This run uses the ASAP7 PDK with modified .lib files. The gates' delay, capacitance and power values were changed, so the results differ from those of the original ASAP7. The other PDK files (.lef, .gds, wire RC) are unchanged.

File: src/rtl/instr_fetch_queue_pkg.sv
// Shared types and constants for the instruction fetch queue.
// The fetch FSM states and the PC increment live here so that every file agrees on them.
package instr_fetch_queue_pkg;

    typedef enum logic [1:0] {
        FS_REQ     = 2'd0,
        FS_WAIT    = 2'd1,
        FS_DISCARD = 2'd2
    } fetch_state_t;

    localparam int unsigned PC_INCR = 4;

endpackage

File: src/rtl/instr_fetch_queue_fifo.sv
// Synchronous FIFO holding fetched {pc, instr} pairs.
// Flush empties the FIFO and takes priority over a push in the same cycle.
module fetch_fifo #(
    parameter int WIDTH = 64,
    parameter int DEPTH = 4
) (
    input  logic                     clk,
    input  logic                     reset,
    input  logic                     push,
    input  logic [WIDTH-1:0]         push_data,
    input  logic                     pop,
    input  logic                     flush,
    output logic [WIDTH-1:0]         head_data,
    output logic [$clog2(DEPTH):0]   count
);

    localparam int PTR_W = $clog2(DEPTH);
    localparam logic [PTR_W:0] FULL = (PTR_W + 1)'(DEPTH);

    logic [WIDTH-1:0] mem [DEPTH];
    logic [PTR_W-1:0] wr_ptr;
    logic [PTR_W-1:0] rd_ptr;
    logic             do_push;
    logic             do_pop;

    assign do_push = push && (count < FULL);
    assign do_pop  = pop && (count != '0);

    always_ff @(posedge clk) begin
        if (!reset) begin
            wr_ptr <= '0;
            rd_ptr <= '0;
            count  <= '0;
        end else if (flush) begin
            wr_ptr <= '0;
            rd_ptr <= '0;
            count  <= '0;
        end else begin
            if (do_push) wr_ptr <= wr_ptr + 1'b1;
            if (do_pop)  rd_ptr <= rd_ptr + 1'b1;
            case ({do_push, do_pop})
                2'b10:   count <= count + 1'b1;
                2'b01:   count <= count - 1'b1;
                default: count <= count;
            endcase
        end
    end

    // Storage needs no reset: entries are only visible once count says they are valid.
    always_ff @(posedge clk) begin
        if (reset && !flush && do_push) mem[wr_ptr] <= push_data;
    end

    assign head_data = (count != '0) ? mem[rd_ptr] : '0;

endmodule

File: src/rtl/instr_fetch_queue.sv
// Instruction fetch stage: owns the fetch PC, issues one word read at a time and
// buffers returned words with their PC for the decode path; restarts on redirect.
module instr_fetch_queue
    import instr_fetch_queue_pkg::*;
#(
    parameter int                ADDR_W   = 32,
    parameter int                DATA_W   = 32,
    parameter int                DEPTH    = 4,
    parameter logic [ADDR_W-1:0] RESET_PC = '0
) (
    input  logic              clk,
    input  logic              reset,
    output logic              mem_req_valid,
    input  logic              mem_req_ready,
    output logic [ADDR_W-1:0] mem_req_addr,
    input  logic              mem_rsp_valid,
    input  logic [DATA_W-1:0] mem_rsp_data,
    input  logic              redirect_valid,
    input  logic [ADDR_W-1:0] redirect_pc,
    output logic              out_valid,
    input  logic              out_ready,
    output logic [DATA_W-1:0] out_instr,
    output logic [ADDR_W-1:0] out_pc
);

    localparam int CNT_W = $clog2(DEPTH) + 1;
    localparam logic [CNT_W-1:0] FULL = CNT_W'(DEPTH);

    fetch_state_t               state;
    logic [ADDR_W-1:0]          fetch_pc;
    logic [ADDR_W-1:0]          req_pc;
    logic [CNT_W-1:0]           count;
    logic [ADDR_W+DATA_W-1:0]   head;
    logic                       req_hs;
    logic                       push;
    logic                       pop;

    // Issue only with a free slot, so a returning word can always be stored.
    assign mem_req_valid = reset && (state == FS_REQ) && (count < FULL);
    assign mem_req_addr  = fetch_pc;
    assign req_hs        = mem_req_valid && mem_req_ready;

    assign push      = (state == FS_WAIT) && mem_rsp_valid && !redirect_valid;
    assign out_valid = (count != '0);
    assign pop       = out_valid && out_ready;
    assign {out_pc, out_instr} = head;

    always_ff @(posedge clk) begin
        if (!reset) begin
            fetch_pc <= RESET_PC;
            req_pc   <= '0;
            // A request left in flight still answers later; swallow that answer once.
            if ((state == FS_WAIT || state == FS_DISCARD) && !mem_rsp_valid)
                state <= FS_DISCARD;
            else
                state <= FS_REQ;
        end else if (redirect_valid) begin
            fetch_pc <= redirect_pc;
            if (mem_rsp_valid && state != FS_REQ)
                state <= FS_REQ;
            else if (state == FS_WAIT || state == FS_DISCARD || req_hs)
                state <= FS_DISCARD;
            else
                state <= FS_REQ;
        end else begin
            case (state)
                FS_REQ: begin
                    if (req_hs) begin
                        fetch_pc <= fetch_pc + ADDR_W'(PC_INCR);
                        req_pc   <= fetch_pc;
                        state    <= FS_WAIT;
                    end
                end
                FS_WAIT: begin
                    if (mem_rsp_valid) state <= FS_REQ;
                end
                FS_DISCARD: begin
                    if (mem_rsp_valid) state <= FS_REQ;
                end
                default: state <= FS_REQ;
            endcase
        end
    end

    fetch_fifo #(
        .WIDTH (ADDR_W + DATA_W),
        .DEPTH (DEPTH)
    ) u_fifo (
        .clk       (clk),
        .reset     (reset),
        .push      (push),
        .push_data ({req_pc, mem_rsp_data}),
        .pop       (pop),
        .flush     (redirect_valid),
        .head_data (head),
        .count     (count)
    );

endmodule

File: config.mk
export PLATFORM = asap7
export DESIGN_NAME = instr_fetch_queue
export DESIGN_NICKNAME = d
export VERILOG_FILES = /design/src/rtl/instr_fetch_queue_pkg.sv /design/src/rtl/instr_fetch_queue_fifo.sv /design/src/rtl/instr_fetch_queue.sv
export SDC_FILE = /design/constraint.sdc
export NUM_CORES = 1
export LEC_CHECK = 0
export BUFFER_PORTS_ARGS = -buffer_cell BUFx2_ASAP7_75t_R
export CAP_MARGIN = 20
export CORE_MARGIN = 2.5
export CORE_UTILIZATION = 54
export CORNER = TC
export CTS_CLUSTER_SIZE = 8
export DETAILED_ROUTE_END_ITERATION = 16
export PLACE_DENSITY = 0.78
export SKIP_LAST_GASP = 1
export SLEW_MARGIN = 5
export SYNTH_ARGS = -nofsm -noshare
export SYNTH_HDL_FRONTEND = slang
export SYNTH_SLANG_ARGS = --single-unit
export TC_NLDM_LIB_FILES = /design/modified/asap7sc7p5t_AO_RVT_TT_nldm_211120.lib /design/modified/asap7sc7p5t_INVBUF_RVT_TT_nldm_220122.lib /design/modified/asap7sc7p5t_OA_RVT_TT_nldm_211120.lib /design/modified/asap7sc7p5t_SIMPLE_RVT_TT_nldm_211120.lib /design/modified/asap7sc7p5t_SEQ_RVT_TT_nldm_220123.lib
export TNS_END_PERCENT = 20
File: constraint.sdc
# times in ps, capacitances in fF
create_clock -name clk -period 225 [get_ports clk]
set_clock_uncertainty 5 [all_clocks]
set_input_delay 0 -clock clk [delete_from_list [all_inputs] [get_ports clk]]
set_output_delay 0 -clock clk [all_outputs]
set_load 1 [all_outputs]
File: asap7_excerpts/config.mk
# From asap7/config.mk (excerpt)
# The design's config.mk overrides what is set with ?=.
export DONT_USE_CELLS          = *x1p*_ASAP7* *xp*_ASAP7*
export DONT_USE_CELLS          += SDF* ICG*
export MIN_ROUTING_LAYER       ?= M2
export MIN_CLK_ROUTING_LAYER   ?= M4
export MAX_ROUTING_LAYER       ?= M7
File: asap7_excerpts/tech.lef
# From asap7/lef/asap7_tech_1x_201209.lef (excerpt)
LAYER M2
  TYPE ROUTING ;
  DIRECTION HORIZONTAL ;
  WIDTH 0.018 ;
  PITCH 0.045 0.036 ;
END M2
LAYER M3
  TYPE ROUTING ;
  DIRECTION VERTICAL ;
  PITCH 0.036 ;
  WIDTH 0.018 ;
END M3
LAYER M4
  TYPE ROUTING ;
  DIRECTION HORIZONTAL ;
  PITCH 0.048 ;
  WIDTH 0.024 ;
END M4
LAYER M5
  TYPE ROUTING ;
  DIRECTION VERTICAL ;
  PITCH 0.048 ;
  WIDTH 0.024 ;
END M5
LAYER M6
  TYPE ROUTING ;
  DIRECTION HORIZONTAL ;
  PITCH 0.064 ;
  WIDTH 0.032 ;
END M6
LAYER M7
  TYPE ROUTING ;
  DIRECTION VERTICAL ;
  PITCH 0.064 ;
  WIDTH 0.032 ;
  TYPE ROUTING ;
  DIRECTION VERTICAL ;
END M7
# From asap7/lef/asap7sc7p5t_28_R_1x_220121a.lef (excerpt)
SITE asap7sc7p5t
  CLASS CORE ;
  SIZE 0.054 BY 0.270 ;
END asap7sc7p5t
File: asap7_excerpts/setRC.tcl
# From asap7/setRC.tcl (excerpt)
# kohm/um and fF/um, for estimates until the routed wires are extracted.
set_layer_rc -layer M2 -resistance 4.62311E-02 -capacitance 1.84542E-01
set_layer_rc -layer M3 -resistance 3.63251E-02 -capacitance 1.53955E-01
set_layer_rc -layer M4 -resistance 2.03083E-02 -capacitance 1.89434E-01
set_layer_rc -layer M5 -resistance 1.93005E-02 -capacitance 1.71593E-01
set_layer_rc -layer M6 -resistance 1.18619E-02 -capacitance 1.76146E-01
set_layer_rc -layer M7 -resistance 1.25311E-02 -capacitance 1.47030E-01
set_wire_rc -signal -resistance 3.23151E-02 -capacitance 1.73323E-01
set_wire_rc -clock -resistance 5.13971E-02 -capacitance 1.44549E-01
File: asap7_excerpts/modified/cells.lib
/* modified .lib: these are not the original PDK's values */
/* An excerpt, not the whole library; the values are the modified ones that the flow read. Cells:
   for some kinds of gate, the type with the most total area after synthesis of the first run. It
   also covers part of the worst setup path after layout of the first run. Delay tables are given
   for some arcs of that path, cut to the rows and columns near its slews and loads. Of an arc's
   conditions, only those that set its delay on the path are kept. Further tables are examples, with
   their first few index points only. All files have the units and conditions of the first.
   Everything else is left out. */
/* /design/modified/asap7sc7p5t_AO_RVT_TT_nldm_211120.lib (modified) */
library (asap7sc7p5t_AO_RVT_TT_nldm_211120) {
  delay_model : table_lookup;
  capacitive_load_unit (1,ff);
  leakage_power_unit : "1pW";
  time_unit : "1ps";
  voltage_unit : "1V";
  nom_voltage : 0.7;
  lu_table_template (delay_template_7x7_x1) {
    variable_1 : input_net_transition;
    variable_2 : total_output_net_capacitance;
  }
  cell (AO21x1_ASAP7_75t_R) {
    area : 0.08748;
    leakage_power () {
      value : 83.7198;
    }
    pin (Y) {
      direction : output;
      function : "(A1 * A2) + (B)";
      timing () {
        related_pin : "A1";
        timing_sense : positive_unate;
        timing_type : combinational;
        cell_rise (delay_template_7x7_x1) {
          index_1 ("5, 10");
          index_2 ("0.72, 1.44");
          values ( \
            "17.1651, 20.5341", \
            "18.3056, 21.6731" \
          );
        }
      }
    }
    pin (A1) {
      direction : input;
      capacitance : 0.4337;
    }
    pin (A2) {
      direction : input;
      capacitance : 0.444616;
    }
    pin (B) {
      direction : input;
      capacitance : 0.445175;
    }
  }
}
/* /design/modified/asap7sc7p5t_INVBUF_RVT_TT_nldm_220122.lib (modified) */
library (asap7sc7p5t_INVBUF_RVT_TT_nldm_211120) {
  lu_table_template (delay_template_7x7_x1) {
    variable_1 : input_net_transition;
    variable_2 : total_output_net_capacitance;
  }
  cell (BUFx2_ASAP7_75t_R) {
    area : 0.0729;
    leakage_power () {
      value : 54.5704;
    }
    pin (Y) {
      direction : output;
      function : "A";
      timing () {
        related_pin : "A";
        timing_sense : positive_unate;
        timing_type : combinational;
        cell_fall (delay_template_7x7_x1) {
          index_1 ("5, 10, 20");
          index_2 ("1.44, 2.88");
          values ( \
            "12.3742, 14.4169", \
            "13.5034, 15.5605", \
            "15.969, 17.9688" \
          );
        }
      }
    }
    pin (A) {
      direction : input;
      capacitance : 0.507565;
    }
  }
  cell (INVx1_ASAP7_75t_R) {
    area : 0.04374;
    leakage_power () {
      value : 36.8343;
    }
    pin (Y) {
      direction : output;
      function : "!A";
      timing () {
        related_pin : "A";
        timing_sense : negative_unate;
        timing_type : combinational;
        cell_rise (delay_template_7x7_x1) {
          index_1 ("5, 10");
          index_2 ("0.72, 1.44, 2.88");
          values ( \
            "6.14736, 8.75871, 13.8622", \
            "7.74243, 10.3382, 15.4085" \
          );
        }
      }
    }
    pin (A) {
      direction : input;
      capacitance : 0.483544;
    }
  }
}
/* /design/modified/asap7sc7p5t_OA_RVT_TT_nldm_211120.lib (modified) */
library (asap7sc7p5t_OA_RVT_TT_nldm_211120) {
  lu_table_template (delay_template_7x7_x1) {
    variable_1 : input_net_transition;
    variable_2 : total_output_net_capacitance;
  }
  power_lut_template (power_template_7x7_x1) {
    variable_1 : input_transition_time;
    variable_2 : total_output_net_capacitance;
  }
  cell (OA211x2_ASAP7_75t_R) {
    area : 0.11664;
    leakage_power () {
      value : 60.2095;
    }
    pin (Y) {
      direction : output;
      function : "(A1 * B * C) + (A2 * B * C)";
      timing () {
        related_pin : "C";
        timing_sense : positive_unate;
        timing_type : combinational;
        when : "(A1 * A2 * B)";
        cell_fall (delay_template_7x7_x1) {
          index_1 ("5, 10, 20");
          index_2 ("1.44, 2.88, 5.76");
          values ( \
            "40.3363, 44.7562, 51.7921", \
            "42.1262, 46.5718, 53.5915", \
            "45.8934, 50.3341, 57.3212" \
          );
        }
      }
      internal_power () {
        related_pin : "C";
        when : "(!A1 * A2 * B)";
        rise_power (power_template_7x7_x1) {
          index_1 ("5, 10");
          index_2 ("1.44, 2.88, 5.76");
          values ( \
            "0.175153, 0.180906, 0.188257", \
            "0.173318, 0.179201, 0.187057" \
          );
        }
      }
    }
    pin (A1) {
      direction : input;
      capacitance : 0.385593;
    }
    pin (A2) {
      direction : input;
      capacitance : 0.408357;
    }
    pin (B) {
      direction : input;
      capacitance : 0.311111;
    }
    pin (C) {
      direction : input;
      capacitance : 0.319519;
    }
  }
}
/* /design/modified/asap7sc7p5t_SIMPLE_RVT_TT_nldm_211120.lib (modified) */
library (asap7sc7p5t_SIMPLE_RVT_TT_nldm_211120) {
  lu_table_template (delay_template_7x7_x1) {
    variable_1 : input_net_transition;
    variable_2 : total_output_net_capacitance;
  }
  power_lut_template (power_template_7x7_x1) {
    variable_1 : input_transition_time;
    variable_2 : total_output_net_capacitance;
  }
  cell (AND2x2_ASAP7_75t_R) {
    area : 0.08748;
    leakage_power () {
      value : 74.893;
    }
    pin (Y) {
      direction : output;
      function : "(A * B)";
      timing () {
        related_pin : "A";
        timing_sense : positive_unate;
        timing_type : combinational;
        cell_rise (delay_template_7x7_x1) {
          index_1 ("5, 10, 20");
          index_2 ("1.44, 2.88, 5.76");
          values ( \
            "16.2859, 19.289, 24.5067", \
            "17.3011, 20.2952, 25.5329", \
            "19.2359, 22.2248, 27.4492" \
          );
        }
      }
    }
    pin (A) {
      direction : input;
      capacitance : 0.454326;
    }
    pin (B) {
      direction : input;
      capacitance : 0.494743;
    }
  }
  cell (NAND2x1_ASAP7_75t_R) {
    area : 0.08748;
    leakage_power () {
      value : 51.0919;
    }
    pin (Y) {
      direction : output;
      function : "(!A) + (!B)";
      timing () {
        related_pin : "B";
        timing_sense : negative_unate;
        timing_type : combinational;
        cell_fall (delay_template_7x7_x1) {
          index_1 ("5, 10, 20");
          index_2 ("0.72, 1.44");
          values ( \
            "4.30472, 5.71545", \
            "5.37486, 6.78117", \
            "6.74243, 8.65181" \
          );
        }
      }
      internal_power () {
        related_pin : "B";
        rise_power (power_template_7x7_x1) {
          index_1 ("5, 10, 20");
          index_2 ("0.72, 1.44, 2.88");
          values ( \
            "0.151238, 0.157254, 0.162127", \
            "0.145288, 0.150002, 0.155454", \
            "0.139402, 0.142989, 0.148422" \
          );
        }
      }
    }
    pin (A) {
      direction : input;
      capacitance : 0.722834;
    }
    pin (B) {
      direction : input;
      capacitance : 0.722942;
    }
  }
  cell (NOR2x1_ASAP7_75t_R) {
    area : 0.08748;
    leakage_power () {
      value : 30.3632;
    }
    pin (Y) {
      direction : output;
      function : "(!A * !B)";
      timing () {
        related_pin : "A";
        timing_sense : negative_unate;
        timing_type : combinational;
        cell_rise (delay_template_7x7_x1) {
          index_1 ("5, 10");
          index_2 ("0.72, 1.44, 2.88");
          values ( \
            "8.07165, 10.5117, 15.3186", \
            "9.37932, 11.8386, 16.6705" \
          );
        }
      }
    }
    pin (A) {
      direction : input;
      capacitance : 0.710966;
    }
    pin (B) {
      direction : input;
      capacitance : 0.722198;
    }
  }
  cell (OR4x1_ASAP7_75t_R) {
    area : 0.10206;
    leakage_power () {
      value : 31.0894;
    }
    pin (Y) {
      direction : output;
      function : "(A) + (B) + (C) + (D)";
      timing () {
        related_pin : "A";
        timing_sense : positive_unate;
        timing_type : combinational;
        cell_rise (delay_template_7x7_x1) {
          index_1 ("5, 10, 20");
          index_2 ("0.72, 1.44");
          values ( \
            "9.85244, 12.0904", \
            "11.0897, 13.3171", \
            "13.2176, 15.4463" \
          );
        }
      }
    }
    pin (A) {
      direction : input;
      capacitance : 0.530596;
    }
    pin (B) {
      direction : input;
      capacitance : 0.491151;
    }
    pin (C) {
      direction : input;
      capacitance : 0.487522;
    }
    pin (D) {
      direction : input;
      capacitance : 0.504836;
    }
  }
  cell (XNOR2x2_ASAP7_75t_R) {
    area : 0.16038;
    leakage_power () {
      value : 82.7879;
    }
    pin (Y) {
      direction : output;
      function : "(A * B) + (!A * !B)";
      timing () {
        related_pin : "A";
        timing_sense : positive_unate;
        timing_type : combinational;
        when : "B";
        cell_rise (delay_template_7x7_x1) {
          index_1 ("5, 10");
          index_2 ("1.44, 2.88");
          values ( \
            "15.6409, 18.2805", \
            "16.4655, 19.1048" \
          );
        }
      }
    }
    pin (A) {
      direction : input;
      capacitance : 0.778124;
    }
    pin (B) {
      direction : input;
      capacitance : 0.752278;
    }
  }
}
/* /design/modified/asap7sc7p5t_SEQ_RVT_TT_nldm_220123.lib (modified) */
library (asap7sc7p5t_SEQ_RVT_TT_nldm_220123) {
  lu_table_template (delay_template_7x7) {
    variable_1 : input_net_transition;
    variable_2 : total_output_net_capacitance;
  }
  power_lut_template (passive_power_template_7x1) {
    variable_1 : input_transition_time;
  }
  cell (DFFHQNx1_ASAP7_75t_R) {
    area : 0.2916;
    leakage_power () {
      value : 82.7053;
    }
    pin (QN) {
      direction : output;
      function : "IQN";
    }
    pin (CLK) {
      direction : input;
      capacitance : 0.356052;
      internal_power () {
        when : "(!D * !QN)";
        fall_power (passive_power_template_7x1) {
          index_1 ("5, 10, 20");
          values ( \
            "0.413163, 0.410692, 0.406444" \
          );
        }
      }
    }
    pin (D) {
      direction : input;
      capacitance : 0.419117;
    }
    ff (IQN,IQNN) {
      clocked_on : "CLK";
      next_state : "!D";
    }
  }
  cell (DFFHQNx3_ASAP7_75t_R) {
    area : 0.32076;
    pin (QN) {
      direction : output;
      function : "IQN";
      timing () {
        related_pin : "CLK";
        timing_sense : non_unate;
        timing_type : rising_edge;
        cell_rise (delay_template_7x7) {
          index_1 ("5, 10");
          index_2 ("2.88, 5.76, 11.52");
          values ( \
            "47.1734, 52.6044, 61.1835", \
            "48.4724, 53.8978, 62.4765" \
          );
        }
      }
    }
    pin (CLK) {
      direction : input;
      capacitance : 0.356446;
    }
    pin (D) {
      direction : input;
      capacitance : 0.41901;
    }
    ff (IQN,IQNN) {
      clocked_on : "CLK";
      next_state : "!D";
    }
  }
}
# results with the modified .lib
Yosys cells after proc, flatten, opt, wreduce, memory -nomap -nowiden. Memory sizes are Yosys's and may differ from the RTL's. A register that Yosys moved wholly into a read port is not among the register bits. Cells that the tools add are included. W data, S select, Z words.

Add/subtract/negate cells: 5. Multiply operators: 0. Divide/modulo/power cells: 0. Order comparisons: 1. Equality and inequality tests: 6. Shift-type cells: 0. Multiplexer cells: 17. Bitwise gates (word level): 2. Reduce and logical (&&, ||, !) cells: 27.

Operators by type and width (number): $mux W32 (3); $mux W64 (1); $add A32 B3 Y32 const B (1); $mux W2 (9); $logic_and A1 B1 Y1 (12); $reduce_bool A2 Y1 (4); $pmux W3 S2 (1); $add A2 B1 Y2 const B (2); $eq A2 B1 Y1 const B (2); $eq A2 B2 Y1 const B (2); $ne A4 B2 Y1 const B (1); $ne A4 B4 Y1 const B (1); $pmux W2 S2 (1); $reduce_and A2 Y1 (2); $reduce_or A2 Y1 (2); $add A3 B1 Y3 const B (1); $lt A3 B3 Y1 const B (1); $reduce_and A3 Y1 (1); $reduce_bool A3 Y1 (1); $sub A3 B1 Y3 const B (1); $logic_not A1 Y1 (2); $logic_not A2 Y1 (1); $logic_or A1 B1 Y1 (2); $mux W1 (2); $not A1 Y1 (2).

Register bits: 73. Latch bits: 0. Bits in writable memories: 256. Bits in read-only memories: 0. Input port bits: 70. Output and inout bits: 98. Memories: 1.

Memory list: u_fifo.mem (depth 4, width 64, read ports 1, clocked after Yosys merged registers in 1, write ports 1, RTL line instr_fetch_queue_fifo.sv:20) `logic [WIDTH-1:0] mem [DEPTH];`.

Longest topological paths before layout. Gate-level depths: netlist of the first run.

Word-level depth: 9. Mapped depth: 8.

Cells and area by module. A second synthesis of the first run with hierarchy kept.

Cell total of the unflattened synthesis: 1850. Area, all modules: 237.071 um^2.

By module, submodules not included: fetch_fifo (instances 1, cells an instance 1387, area an instance 183.096 um^2, sequential area each 77.274 um^2); instr_fetch_queue (instances 1, cells an instance 463, area an instance 53.975 um^2, sequential area each 19.246 um^2).

Least setup slack after synthesis of the first run. No wires, ideal clock.

Path type: reg2reg. Start: register u_fifo.count[2]. End: memory u_fifo.mem[2][33]. Arrival: 205.2 ps. Data required time: 207.1 ps. Setup slack: 1.9 ps. Stages on the path, launching flop included: 7. Path buffers: 2. Clock period less this slack: 223.1 ps. Cell sequence: DFFHQNx1 > AND2x2 > AND4x1 > AND4x1 > BUFx3 > BUFx2 > OA21x2.

Word-level cells in the longest chain between the ends: 5.

Ends and longest elaborated chain: start: declaration (RTL line instr_fetch_queue_fifo.sv:14) `output logic [$clog2(DEPTH):0] count`; start signal: assignment (RTL line instr_fetch_queue_fifo.sv:42) `2'b10: count <= count + 1'b1;`; start signal: assignment (RTL line instr_fetch_queue_fifo.sv:43) `2'b01: count <= count - 1'b1;`; start signal: assignment (RTL line instr_fetch_queue_fifo.sv:44) `default: count <= count;`; $lt A3 B3 Y1 (RTL line instr_fetch_queue_fifo.sv:26) `assign do_push = push && (count < FULL);`; $logic_and A1 B1 Y1 (RTL line instr_fetch_queue_fifo.sv:26); $logic_and A1 B1 Y1 (RTL line instr_fetch_queue_fifo.sv:51) `if (reset && !flush && do_push) mem[wr_ptr] <= push_data;`; $mux W1 (RTL line instr_fetch_queue_fifo.sv:51); $mux W1 (not written as such) (RTL line instr_fetch_queue_fifo.sv:51); end: declaration (RTL line instr_fetch_queue_fifo.sv:20).

Every way passes these cells.

Cells and area after synthesis of the first run, for the excerpt's cell types.
Instances and area: DFFHQNx1 (number 331, total area 96.520 um^2); NAND2x1 (number 238, total area 20.820 um^2); OA211x2 (number 166, total area 19.362 um^2); AND2x2 (number 145, total area 12.685 um^2); AO21x1 (number 145, total area 12.685 um^2); BUFx2 (number 160, total area 11.664 um^2); INVx1 (number 204, total area 8.923 um^2); NOR2x1 (number 77, total area 6.736 um^2); OR4x1 (number 20, total area 2.041 um^2); XNOR2x2 (number 10, total area 1.604 um^2); types not in the excerpt (18) (number 334, total area 35.546 um^2); all cells (number 1830, total area 228.585 um^2).

Slew, load and delay along the final worst setup path of the first run. Loads are pin plus wire capacitance. Wire resistance can move a delay away from a plain table lookup.

Path type: reg2out. Clock arrival at the launching flip-flop: 64.0 ps.

Arc by arc: DFFHQNx3 (pins CLK -> QN, edges rise -> rise, input wire delay 0.0 ps, input slew 7.9 ps, fanout 4, output load 6.76 fF, cell delay 54.6 ps); BUFx12f (pins A -> Y, edges rise -> rise, input wire delay 0.7 ps, input slew 30.7 ps, fanout 8, output load 18.55 fF, cell delay 16.8 ps); BUFx12f (pins A -> Y, edges rise -> rise, input wire delay 5.2 ps, input slew 21.7 ps, fanout 10, output load 9.59 fF, cell delay 14.5 ps); NAND2x1 (pins B -> Y, edges rise -> fall, input wire delay 1.3 ps, input slew 9.9 ps, fanout 1, output load 0.36 fF, cell delay 4.6 ps); OA211x2 (pins C -> Y, edges fall -> fall, input wire delay 0.0 ps, input slew 4.9 ps, fanout 1, output load 0.54 fF, cell delay 37.5 ps); OA21x2 (pins A2 -> Y, edges fall -> fall, input wire delay 0.0 ps, input slew 13.5 ps, fanout 1, output load 1.73 fF, cell delay 29.2 ps); BUFx2 (pins A -> Y, edges fall -> fall, input wire delay 0.4 ps, input slew 13.6 ps, fanout 1, output load 1.37 fF, cell delay 14.2 ps).

Arrival: 243.2 ps. Data required time: 220.0 ps. Setup slack: -23.2 ps.

# results with the modified .lib
==> reports/qor.txt, run 1 <==
WL/cell -> 2.23 um
DR vias/cell -> 7.21
Min Hold Slack -> 6.54 ps
Worst setup margin -> -23.2 ps
H-tree level count -> 2
M4 GRT Util -> 3.47%
Critical path's largest stage delay -> 55 ps
First-pass GRT wire length -> 8.45 mm
CP Launch Type -> flip-flop
Post-synth cell types -> 28
DRT M2 WL -> 1.97 mm
Worst hold path class -> input port to flip-flop
XOR/XNOR Fraction of Synth Area -> 1.15%
Post-DP HPWL -> 3.32 mm
Later-pin clock latency in the skew report -> 65 ps
Root Driver -> BUFx4
Asr flop ratio synth -> 0%
Reg2Reg Setup Slack -> -14 ps
CTS clk-pin slew, worst paths -> 9 ps
Relative slew slack -> 69.9%
CP Capture Type -> output port
Total of max-cap violations -> 0
DRC Markers -> 0
Die X-Extent -> 25.6 um
Peak Freq -> 4.03 GHz
Core Util, Final -> 66.1%
Crit Path Max Fanout -> 10
# port buffers -> 167
Vias -> 17.5k
Layout area overhead -> 20.1%
Adder-cell share of the synthesized area -> 0%
Die ar. -> 654 um2
Crit path max-delay family -> compound AO/OA/AOI/OAI gates
Critical path arrival -> 243 ps
Synth area leaders -> DFFHQNx1 (42%), NAND2x1 (9.1%), OA211x2 (8.5%)
Worst Path Required -> 220 ps
Max-slew violations -> 0
Maximum vdd drop -> 0.00475 V
Yosys warns -> 1
CTS Sinks -> 331
Pin count of the biggest net entering global routing -> 65
Syn_nets -> 1,900
Synth top area share -> 42.2%
Simple-gate share of the synthesized area -> 20.9%
Mean Syn Cell Area -> 0.125 um2
Synth cell count leaders -> DFFHQNx1 (331), NAND2x1 (238), INVx1 (204)
Post-synthesis compound-gate area fraction -> 25.8%
Placed cells -> 2,046
Final hold violations -> 0
Total Nets Final -> 2,341
RSZ-0062 raised after global routing -> yes
Failing checks -> negative setup slack
Worst-margin pin slew -> 96.5 ps
CTS Buffer Depth -> 3
Worst path bufs/invs -> 3
Core area -> 416 um2
Pre-Repair DR Iteration Count -> 4
M4 routed WL -> 666 um
Synth Register Bits -> 331
I/O pins -> 168
GPL Wtd Cong -> 0.576
Gr busiest metal -> M2
Placed Area -> 240 um2
Fraction of layout cells with a size suffix above 1 -> 48.1%
Num CTS Buffers -> 47
Cells after Synth -> 1,830
Cell area after layout -> 275 um2
Die Y -> 25.6 um
M3 usage in global routing -> 19.8%
Crit path cell chain -> BUFx12f, BUFx12f, NAND2x1, OA211x2, OA21x2, BUFx2
Rows -> 75
N_diodes -> 0
Reg-to-Reg Start -> state[0]
Post-DRT Antenna Nets -> 0
Sequential area share after synthesis -> 42.2%
Total Wirelength -> 5.42 mm
GRT M2 Usage -> 22.0%
Remaining global-route overflow -> 0
Cell accounting for the most synthesized area -> DFFHQNx1
Share of the clock period used by the worst path after layout -> 110%
TNS Setup -> -1534 ps
Status -> finished, violations left
Most used cell, CP -> BUFx12f
Leakage -> 133 nW
PwrDens -> 11,800 nW/um2
Post-Syn Area -> 229 um2
M3 wire length -> 2.58 mm
Initial Utilization -> 55.0%
Finished Layout Cells -> 2,432
Global Route Usage Sum -> 9.78%
Period minus WS final -> 248 ps
Vias in the first global route -> 16.2k
Hold Crit Start -> redirect_pc[10]
Predominant post-synthesis flop cell -> DFFHQNx1
Drt initial violations -> 422
Critical path's slowest cell -> DFFHQNx3
Main combinational cell family by area after synthesis -> compound AO/OA/AOI/OAI gates
Count of final setup violators -> 126
Setup CP Type -> flip-flop to output port
Most frequent cell after synthesis -> DFFHQNx1
CTS tree -> done
tightest hold or removal path: stages:
cell    delay (ps)
BUFx2           10
BUFx2           11
BUFx2           11
BUFx2           11
BUFx2           11
BUFx2           11
AO32x1          19
timing repair:
action	in CTS	in global routing
pin swaps	2	11
setup buffers	6	0
cloned	7	1
resized for setup	31	4
hold buffers	312	0
setup endpoints to repair	68	165
endpoints found under the hold margin	173	0
area by class of cell:
| class | instances | area (um2) |
|---|---|---|
| Fill cell | 1943 | 141 |
| Multi-Input combinational cell | 1113 | 109 |
| Sequential cell | 331 | 96.5 |
| Timing Repair Buffer | 574 | 46.5 |
| Inverter | 204 | 8.92 |
| Clock buffer | 48 | 8.03 |
| Tap cell | 150 | 4.37 |
| Clock inverter | 12 | 0.671 |
cell families after synthesis:
| group | Yosys count |
|---|---|
| buffers and inverters | 386 |
| flip-flops | 331 |
| AO/OA/AOI/OAI | 558 |
| AND/OR/NAND/NOR | 539 |
| XOR/XNOR | 16 |
stage by stage:
| step | power (mW) | setup slack (ps) |
|---|---|---|
| after detailed placement | 2.06 | 3.05 |
| final | 3.24 | -23.2 |
| after floorplan | 1.97 | 1.92 |
| after global routing | 3.35 | -31.3 |
| after global placement | 2.05 | 6.62 |
| after CTS | 3.24 | -22.5 |
routing by layer:
layer  up-vias  part of all wire, %
M1        6868                    -
M2        9310                   36
M3        1168                   48
M4         180                   12
M5           4                  3.6
M6           2                    0
M7           -                0.037
report_power, final:
group | switching, mW | total (mW) | leakage (nW) | internal (mW)
registers | 0.107 | 1.56 | 26.0 | 1.45
clock network | 0.521 | 1.11 | 4.75 | 0.591
logic | 0.211 | 0.575 | 103 | 0.364
cell usage in the layout (no fill, tap or decap), drive strengths merged, types with 15 or more instances in the layout:
| cell type | instances |
|---|---|
| BUF | 622 |
| DFFHQN | 331 |
| NAND2 | 238 |
| INV | 216 |
| OA211 | 166 |
| AO21 | 145 |
| AND2 | 145 |
| OA21 | 142 |
| NOR2 | 77 |
| AOI21 | 67 |
| OR3 | 22 |
| OR4 | 21 |
| AND3 | 15 |
| XNOR2 | 15 |
flip-flops by register name, indices dropped and copies added, names as in the netlist, named ones only:
name / flops
req_pc: 32
u_fifo.rd_ptr: 2
u_fifo.mem: 256
state: 2
u_fifo.wr_ptr: 2
u_fifo.count: 3
mem_req_addr: 32
path summary, 6_finish.rpt:
check	end	depth (start not counted)
max	out_instr[0]	6
min	mem_req_addr[10]	7
max reg2reg	u_fifo.mem[2][40]	5
min reg2reg	u_fifo.mem[1][60]	1
No activity file was read; power rests on OpenSTA's default activity.
==> run 2, diff against run 1 <==
--- a/config.mk
+++ b/config.mk
@@ -7,12 +7,11 @@
 export LEC_CHECK = 0
 export BUFFER_PORTS_ARGS = -buffer_cell BUFx2_ASAP7_75t_R
 export CAP_MARGIN = 20
-export CORE_MARGIN = 2.5
 export CORE_UTILIZATION = 54
 export CORNER = TC
 export CTS_CLUSTER_SIZE = 8
 export DETAILED_ROUTE_END_ITERATION = 16
-export PLACE_DENSITY = 0.78
+export PLACE_DENSITY = 0.85
 export SKIP_LAST_GASP = 1
 export SLEW_MARGIN = 5
 export SYNTH_ARGS = -nofsm -noshare
# results with the modified .lib
==> reports/qor.txt, run 2 (synthesis results as in run 1) <==
Worst setup margin -> -22.4 ps
Root Driver -> BUFx4
CTS clk-pin slew, worst paths -> 9 ps
CP Launch Type -> flip-flop
Share of the clock period used by the worst path after layout -> 110%
Worst path bufs/invs -> 3
Worst hold path class -> input port to flip-flop
Hold depth -> 6
Vias -> 17.8k
Worst-margin pin slew -> 67.3 ps
GPL Wtd Cong -> 0.563
Fill count -> 1,750
Cell area after layout -> 275 um2
GRT M2 Usage -> 26.6%
Status -> finished, violations left
R2R depth -> 7
Peak Freq -> 4.04 GHz
RSZ-0062 raised after global routing -> yes
Register area -> 96.5 um2
Leakage -> 133 nW
Commonest non-fill, non-tap cell in the layout -> BUFx2
Crit. path cell count -> 5
M3 usage in global routing -> 26.1%
DR vias/cell -> 7.30
Failing checks -> negative setup slack
Setup CP Type -> flip-flop to output port
# port buffers -> 167
Post-DP HPWL -> 3.07 mm
CTS tree -> done
Net Sw Frac -> 25.7%
Critical path's largest stage delay -> 54 ps
Drt initial violations -> 508
Crit path cell chain -> BUFx6f, BUFx12f, OA211x2, OA21x2, BUFx2
Crit Path Max Fanout -> 33
Clock share of power -> 34.3%
Total of max-cap violations -> 0
Die X-Extent -> 22.6 um
Gr busiest metal -> M2
First-pass GRT wire length -> 8.21 mm
N_diodes -> 0
Placed Area -> 242 um2
Layout area overhead -> 20.1%
Count of final setup violators -> 149
Critical path arrival -> 242 ps
Total Wirelength -> 5.22 mm
Pin count of the biggest net entering global routing -> 65
Post-DRT Antenna Nets -> 0
Relative slew slack -> 79.0%
Crit path max-delay family -> compound AO/OA/AOI/OAI gates
Total Nets Final -> 2,340
Initial Utilization -> 55.0%
CTS Sinks -> 331
Most frequent cells in the layout -> BUFx2 (476), DFFHQNx1 (330), NAND2x1 (238)
CTS Buffer Depth -> 3
Min Hold Slack -> 6.08 ps
Comb power frac -> 17.7%
Multi-input logic area -> 109 um2
WL/cell -> 2.15 um
Final hold violations -> 0
Max-slew violations -> 0
Die Y -> 22.6 um
M4 GRT Util -> 3.65%
Vias in the first global route -> 16.8k
Num CTS Buffers -> 47
Maximum vdd drop -> 0.00520 V
I/O pins -> 168
Die ar. -> 510 um2
Period minus WS final -> 247 ps
Critical path's slowest cell -> DFFHQNx3
H-tree level count -> 2
Rows -> 75
PwrDens -> 11,800 nW/um2
Fraction of layout cells with a size suffix above 1 -> 48.1%
Pre-Repair DR Iteration Count -> 5
CP Capture Type -> output port
DRC Markers -> 0
P_int -> 2.41 mW
Reg with most FFs -> u_fifo.mem
Remaining global-route overflow -> 0
Worst Path Required -> 220 ps
Global Route Usage Sum -> 12.2%
Flop pwr share -> 48.0%
Core Util, Final -> 66.1%
Later-pin clock latency in the skew report -> 65 ps
P_sw -> 833 uW
Largest register FFs -> 256
Core area -> 416 um2
Worst slack, placed -> -0.220 ps
-- run 2: layer usage --
metal / vias up / wire length, um
M4: 172 / 651
M3: 1282 / 2620
M1: 6865 / -
M7: - / 0
M6: 0 / 0
M2: 9438 / 1800
M5: 0 / 151
-- run 2: stage by stage --
step | setup TNS (ps) | power (mW) | std cells
2_1_floorplan | 0 | 1.97 | 1830
3_5_place_dp | -0.498 | 2.05 | 2058
4_1_cts | -891 | 3.23 | 2430
3_3_place_gp | 0 | 2.04 | 2058
6_report | -1234 | 3.25 | 2432
5_1_grt | -2562 | 3.35 | 2432
-- run 2: cell type report --
| class | instances | area share (%) |
|---|---|---|
| clock buffers | 49 | 2.98 |
| clock inverters | 12 | 0.239 |
| inverters | 204 | 3.25 |
| multi-input cells | 1113 | 39.9 |
| flip-flops and latches | 331 | 35.2 |
| well taps | 150 | 1.59 |
| repair buffers | 573 | 16.9 |
-- run 2: worst paths after layout --
path / to / slack [ps] / from
worst min-delay path: mem_req_addr[20] / 6 / redirect_pc[20]
worst min register to register: u_fifo.mem[1][43] / 34 / u_fifo.mem[1][43]
worst max register to register: mem_req_addr[31] / -10 / state[1]
worst max-delay path: out_instr[2] / -22 / flip-flop
-- run 2: power groups by stage --
| stage | Sequential (mW) | Combinational [mW] | Clock, mW |
|---|---|---|---|
| floorplan | 1.57 | 0.405 | 0 |
| global placement | 1.57 | 0.468 | 0 |
| global route | 1.57 | 0.604 | 1.18 |
| detailed placement | 1.58 | 0.476 | 0 |
| CTS | 1.55 | 0.560 | 1.11 |
| finish | 1.56 | 0.576 | 1.11 |
-- run 2: worst min-delay path: stages --
cell and delay, ps:
BUFx2 10, BUFx2 11, BUFx2 11, AO22x1 20, BUFx2 12, AO32x1 19
-- run 2: timing repair --
item / in CTS / in global routing
gates resized for setup: 11 / 8
hold buffers: 308 / 1
setup endpoints to repair: 65 / 274
pin swaps: 2 / 23
setup buffers: 3 / 0
cloned: 0 / 1
endpoints found under the hold margin: 188 / 1
==> run 3, diff against run 2 <==
--- a/config.mk
+++ b/config.mk
@@ -5,13 +5,14 @@
 export SDC_FILE = /design/constraint.sdc
 export NUM_CORES = 1
 export LEC_CHECK = 0
-export BUFFER_PORTS_ARGS = -buffer_cell BUFx2_ASAP7_75t_R
+export ABC_AREA = 1
 export CAP_MARGIN = 20
-export CORE_UTILIZATION = 54
+export CORE_UTILIZATION = 58
 export CORNER = TC
 export CTS_CLUSTER_SIZE = 8
 export DETAILED_ROUTE_END_ITERATION = 16
-export PLACE_DENSITY = 0.85
+export DONT_BUFFER_PORTS = 1
+export PLACE_DENSITY_LB_ADDON = 0.08
 export SKIP_LAST_GASP = 1
 export SLEW_MARGIN = 5
 export SYNTH_ARGS = -nofsm -noshare
# results with the modified .lib
==> reports/qor.txt, run 3 <==
DRT M2 WL -> 2.09 mm
Placed Area -> 245 um2
Worst path bufs/invs -> 3
Reg2Reg Setup Slack -> 7 ps
Root Driver -> BUFx4
Multi-input logic area -> 126 um2
Adder-cell share of the synthesized area -> 0%
I/O pins -> 168
Sequential area share after synthesis -> 38.9%
Final hold violations -> 0
Predominant post-synthesis flop cell -> DFFHQNx1
H-tree level count -> 2
Post-DRT Antenna Nets -> 0
XOR/XNOR Fraction of Synth Area -> 0.582%
Final total power -> 3.15 mW
GPL Wtd Cong -> 0.556
Synth cell count leaders -> NAND2x1 (370), DFFHQNx1 (331), INVx1 (291)
CTS Sinks -> 331
DR vias/cell -> 6.84
Reg-to-Reg Start -> u_fifo.count[2]
Comb power frac -> 18.4%
Crit Path Max Fanout -> 72
Core Util, Final -> 69.1%
Clock share of power -> 35.4%
CTS clk-pin slew, worst paths -> 9 ps
Commonest non-fill, non-tap cell in the layout -> BUFx2
Post-DP HPWL -> 3.24 mm
CTS Buffer Depth -> 3
Worst-margin pin slew -> 100 ps
N_diodes -> 0
Largest register FFs -> 256
Share of the clock period used by the worst path after layout -> 99.6%
R2R depth -> 7
Most frequent cells in the layout -> BUFx2 (483), NAND2x1 (369), DFFHQNx1 (329)
Hold Path Sink -> mem_req_addr[15]
Net Sw Frac -> 27.1%
Hold depth -> 9
Main combinational cell family by area after synthesis -> compound AO/OA/AOI/OAI gates
Leakage -> 134 nW
Most frequent cell after synthesis -> NAND2x1
Yosys warns -> 1
Post-synth cell types -> 33
Pin count of the biggest net entering global routing -> 73
Simple-gate share of the synthesized area -> 23.2%
DRC Markers -> 0
Global Route Usage Sum -> 12.5%
Synth top area share -> 38.9%
P_int -> 2.30 mW
Cell accounting for the most synthesized area -> DFFHQNx1
Synth Register Bits -> 331
Period minus WS final -> 224 ps
Total of max-cap violations -> 0
Max-slew violations -> 0
Worst hold path class -> input port to flip-flop
Total Wirelength -> 5.47 mm
Setup CP Type -> flip-flop to output port
Hold Crit Start -> redirect_pc[15]
M4 routed WL -> 581 um
Crit path cell chain -> BUFx6f, INVx4, BUFx16f, AO21x1, AOI21x1
M3 wire length -> 2.66 mm
Total Nets Final -> 2,574
RSZ-0062 raised after global routing -> yes
Fill count -> 2,201
Num CTS Buffers -> 47
Core area -> 423 um2
Drt initial violations -> 316
Remaining global-route overflow -> 0
Mean Syn Cell Area -> 0.121 um2
Syn_nets -> 2,121
Reg with most FFs -> u_fifo.mem
Flop pwr share -> 46.2%
# port buffers -> 0
Die X-Extent -> 22.7 um
CP Capture Type -> output port
Synth area leaders -> DFFHQNx1 (39%), NAND2x1 (13%), AO21x1 (10%)
Fraction of layout cells with a size suffix above 1 -> 32.5%
Post-Syn Area -> 248 um2
CP Launch Type -> flip-flop
CTS tree -> done
Die ar. -> 514 um2
R2r endpoint -> u_fifo.mem[2][27]
First-pass GRT wire length -> 8.43 mm
WL/cell -> 2.05 um
Pre-Repair DR Iteration Count -> 4
Cells after Synth -> 2,051
Later-pin clock latency in the skew report -> 65 ps
Worst Path Required -> 220 ps
P_sw -> 854 uW
Initial Utilization -> 58.6%
PwrDens -> 10,800 nW/um2
Placed cells -> 2,110
Asr flop ratio synth -> 0%
Vias -> 18.2k
Post-synthesis compound-gate area fraction -> 27.0%
Rows -> 76
Register area -> 96.5 um2
Cell area after layout -> 293 um2
Finished Layout Cells -> 2,666
Crit path max-delay family -> compound AO/OA/AOI/OAI gates
Critical path arrival -> 219 ps
Die Y -> 22.7 um
TNS Setup -> 0 ps
Layout area overhead -> 17.9%
Relative slew slack -> 68.7%
Peak Freq -> 4.46 GHz
Maximum vdd drop -> 0.00516 V
Status -> completed
Count of final setup violators -> 0
Critical path's largest stage delay -> 45 ps
Vias in the first global route -> 17.0k
Critical path's slowest cell -> DFFHQNx2
[run 3: changes by cell type after synthesis, sizes merged, moves of 20 or more]
cell / delta
AND2: -144
AO21: +197
OAI21: +67
AOI21: +32
INV: +96
BUF: -48
NAND2: +139
OA211: -166
NOR2: +100
NAND3: +40
OR3: -20
OR4: -21
[run 3: per-layer routing]
layer	GRT usage, %	vias up
M2	28.4	9778
M4	3.83	145
M7	0	-
M6	0	0
M1	-	7368
M5	2.56	2
M3	26.0	954
[run 3: area by class of cell]
cell class | count | share of cell area (%)
Sequential cell | 331 | 33.0
Clock buffer | 49 | 2.80
Clock inverter | 10 | 0.184
Inverter | 300 | 4.58
Tap cell | 152 | 1.51
Multi-Input combinational cell | 1286 | 43.1
Timing Repair Buffer | 538 | 14.8
[run 3: per-stage QoR]
step / worst slack, ps / hold slack [ps]
2_1_floorplan: 48.5 / -2.34
3_3_place_gp: 18.6 / -1.92
3_5_place_dp: 16.7 / -2.06
4_1_cts: -2.63 / -51.3
5_1_grt: -4.75 / 0.297
6_report: 0.943 / 2.73
[run 3: worst max-delay path by stage]
stage / from / cells after the start / slack (ps) / end
2_1_floorplan: state[1] / 8 / 49 / u_fifo.mem[3][43]
3_3_place_gp: state[1] / 7 / 19 / u_fifo.mem[1][10]
3_5_place_dp: state[1] / 7 / 17 / u_fifo.mem[1][9]
4_1_cts: flip-flop / 4 / -3 / out_pc[28]
5_1_grt: flip-flop / 5 / -5 / out_instr[11]
6_report: flip-flop / 5 / 0.9 / out_instr[30]
[run 3: repair_timing]
item / 4_1_cts / 5_1_grt
hold buffers: 438 / 45
pin swaps: 0 / 21
cloned: 0 / 5
resized for setup: 18 / 45
endpoints found under the setup margin: 64 / 71
endpoints found under the hold margin: 245 / 14
setup buffers: 2 / 9
[run 3: power by group through the flow]
stage               Sequential [mW]  Clock [mW]  Combinational (mW)
floorplan                      1.46           0               0.378
global placement               1.48           0               0.391
detailed placement             1.48           0               0.396
CTS                            1.46        1.12               0.556
global route                   1.46        1.19               0.613
finish                         1.46        1.12               0.579
[run 3: cells by family (layout without fill, tap and decap cells)]
family	after synthesis	count (layout)
buf+inv	434	897
simple gates	612	612
flops	331	331
compound gates	665	665
xor+xnor	9	9
[run 3: worst register-to-register path, stage delays in order (launching register included)]
cell and delay [ps]:
DFFHQNx2 52, BUFx3 17, NAND3x2 12, NOR2x2 15, NAND2x2 12, BUFx6f 18
OA21x2 67, BUFx2 12
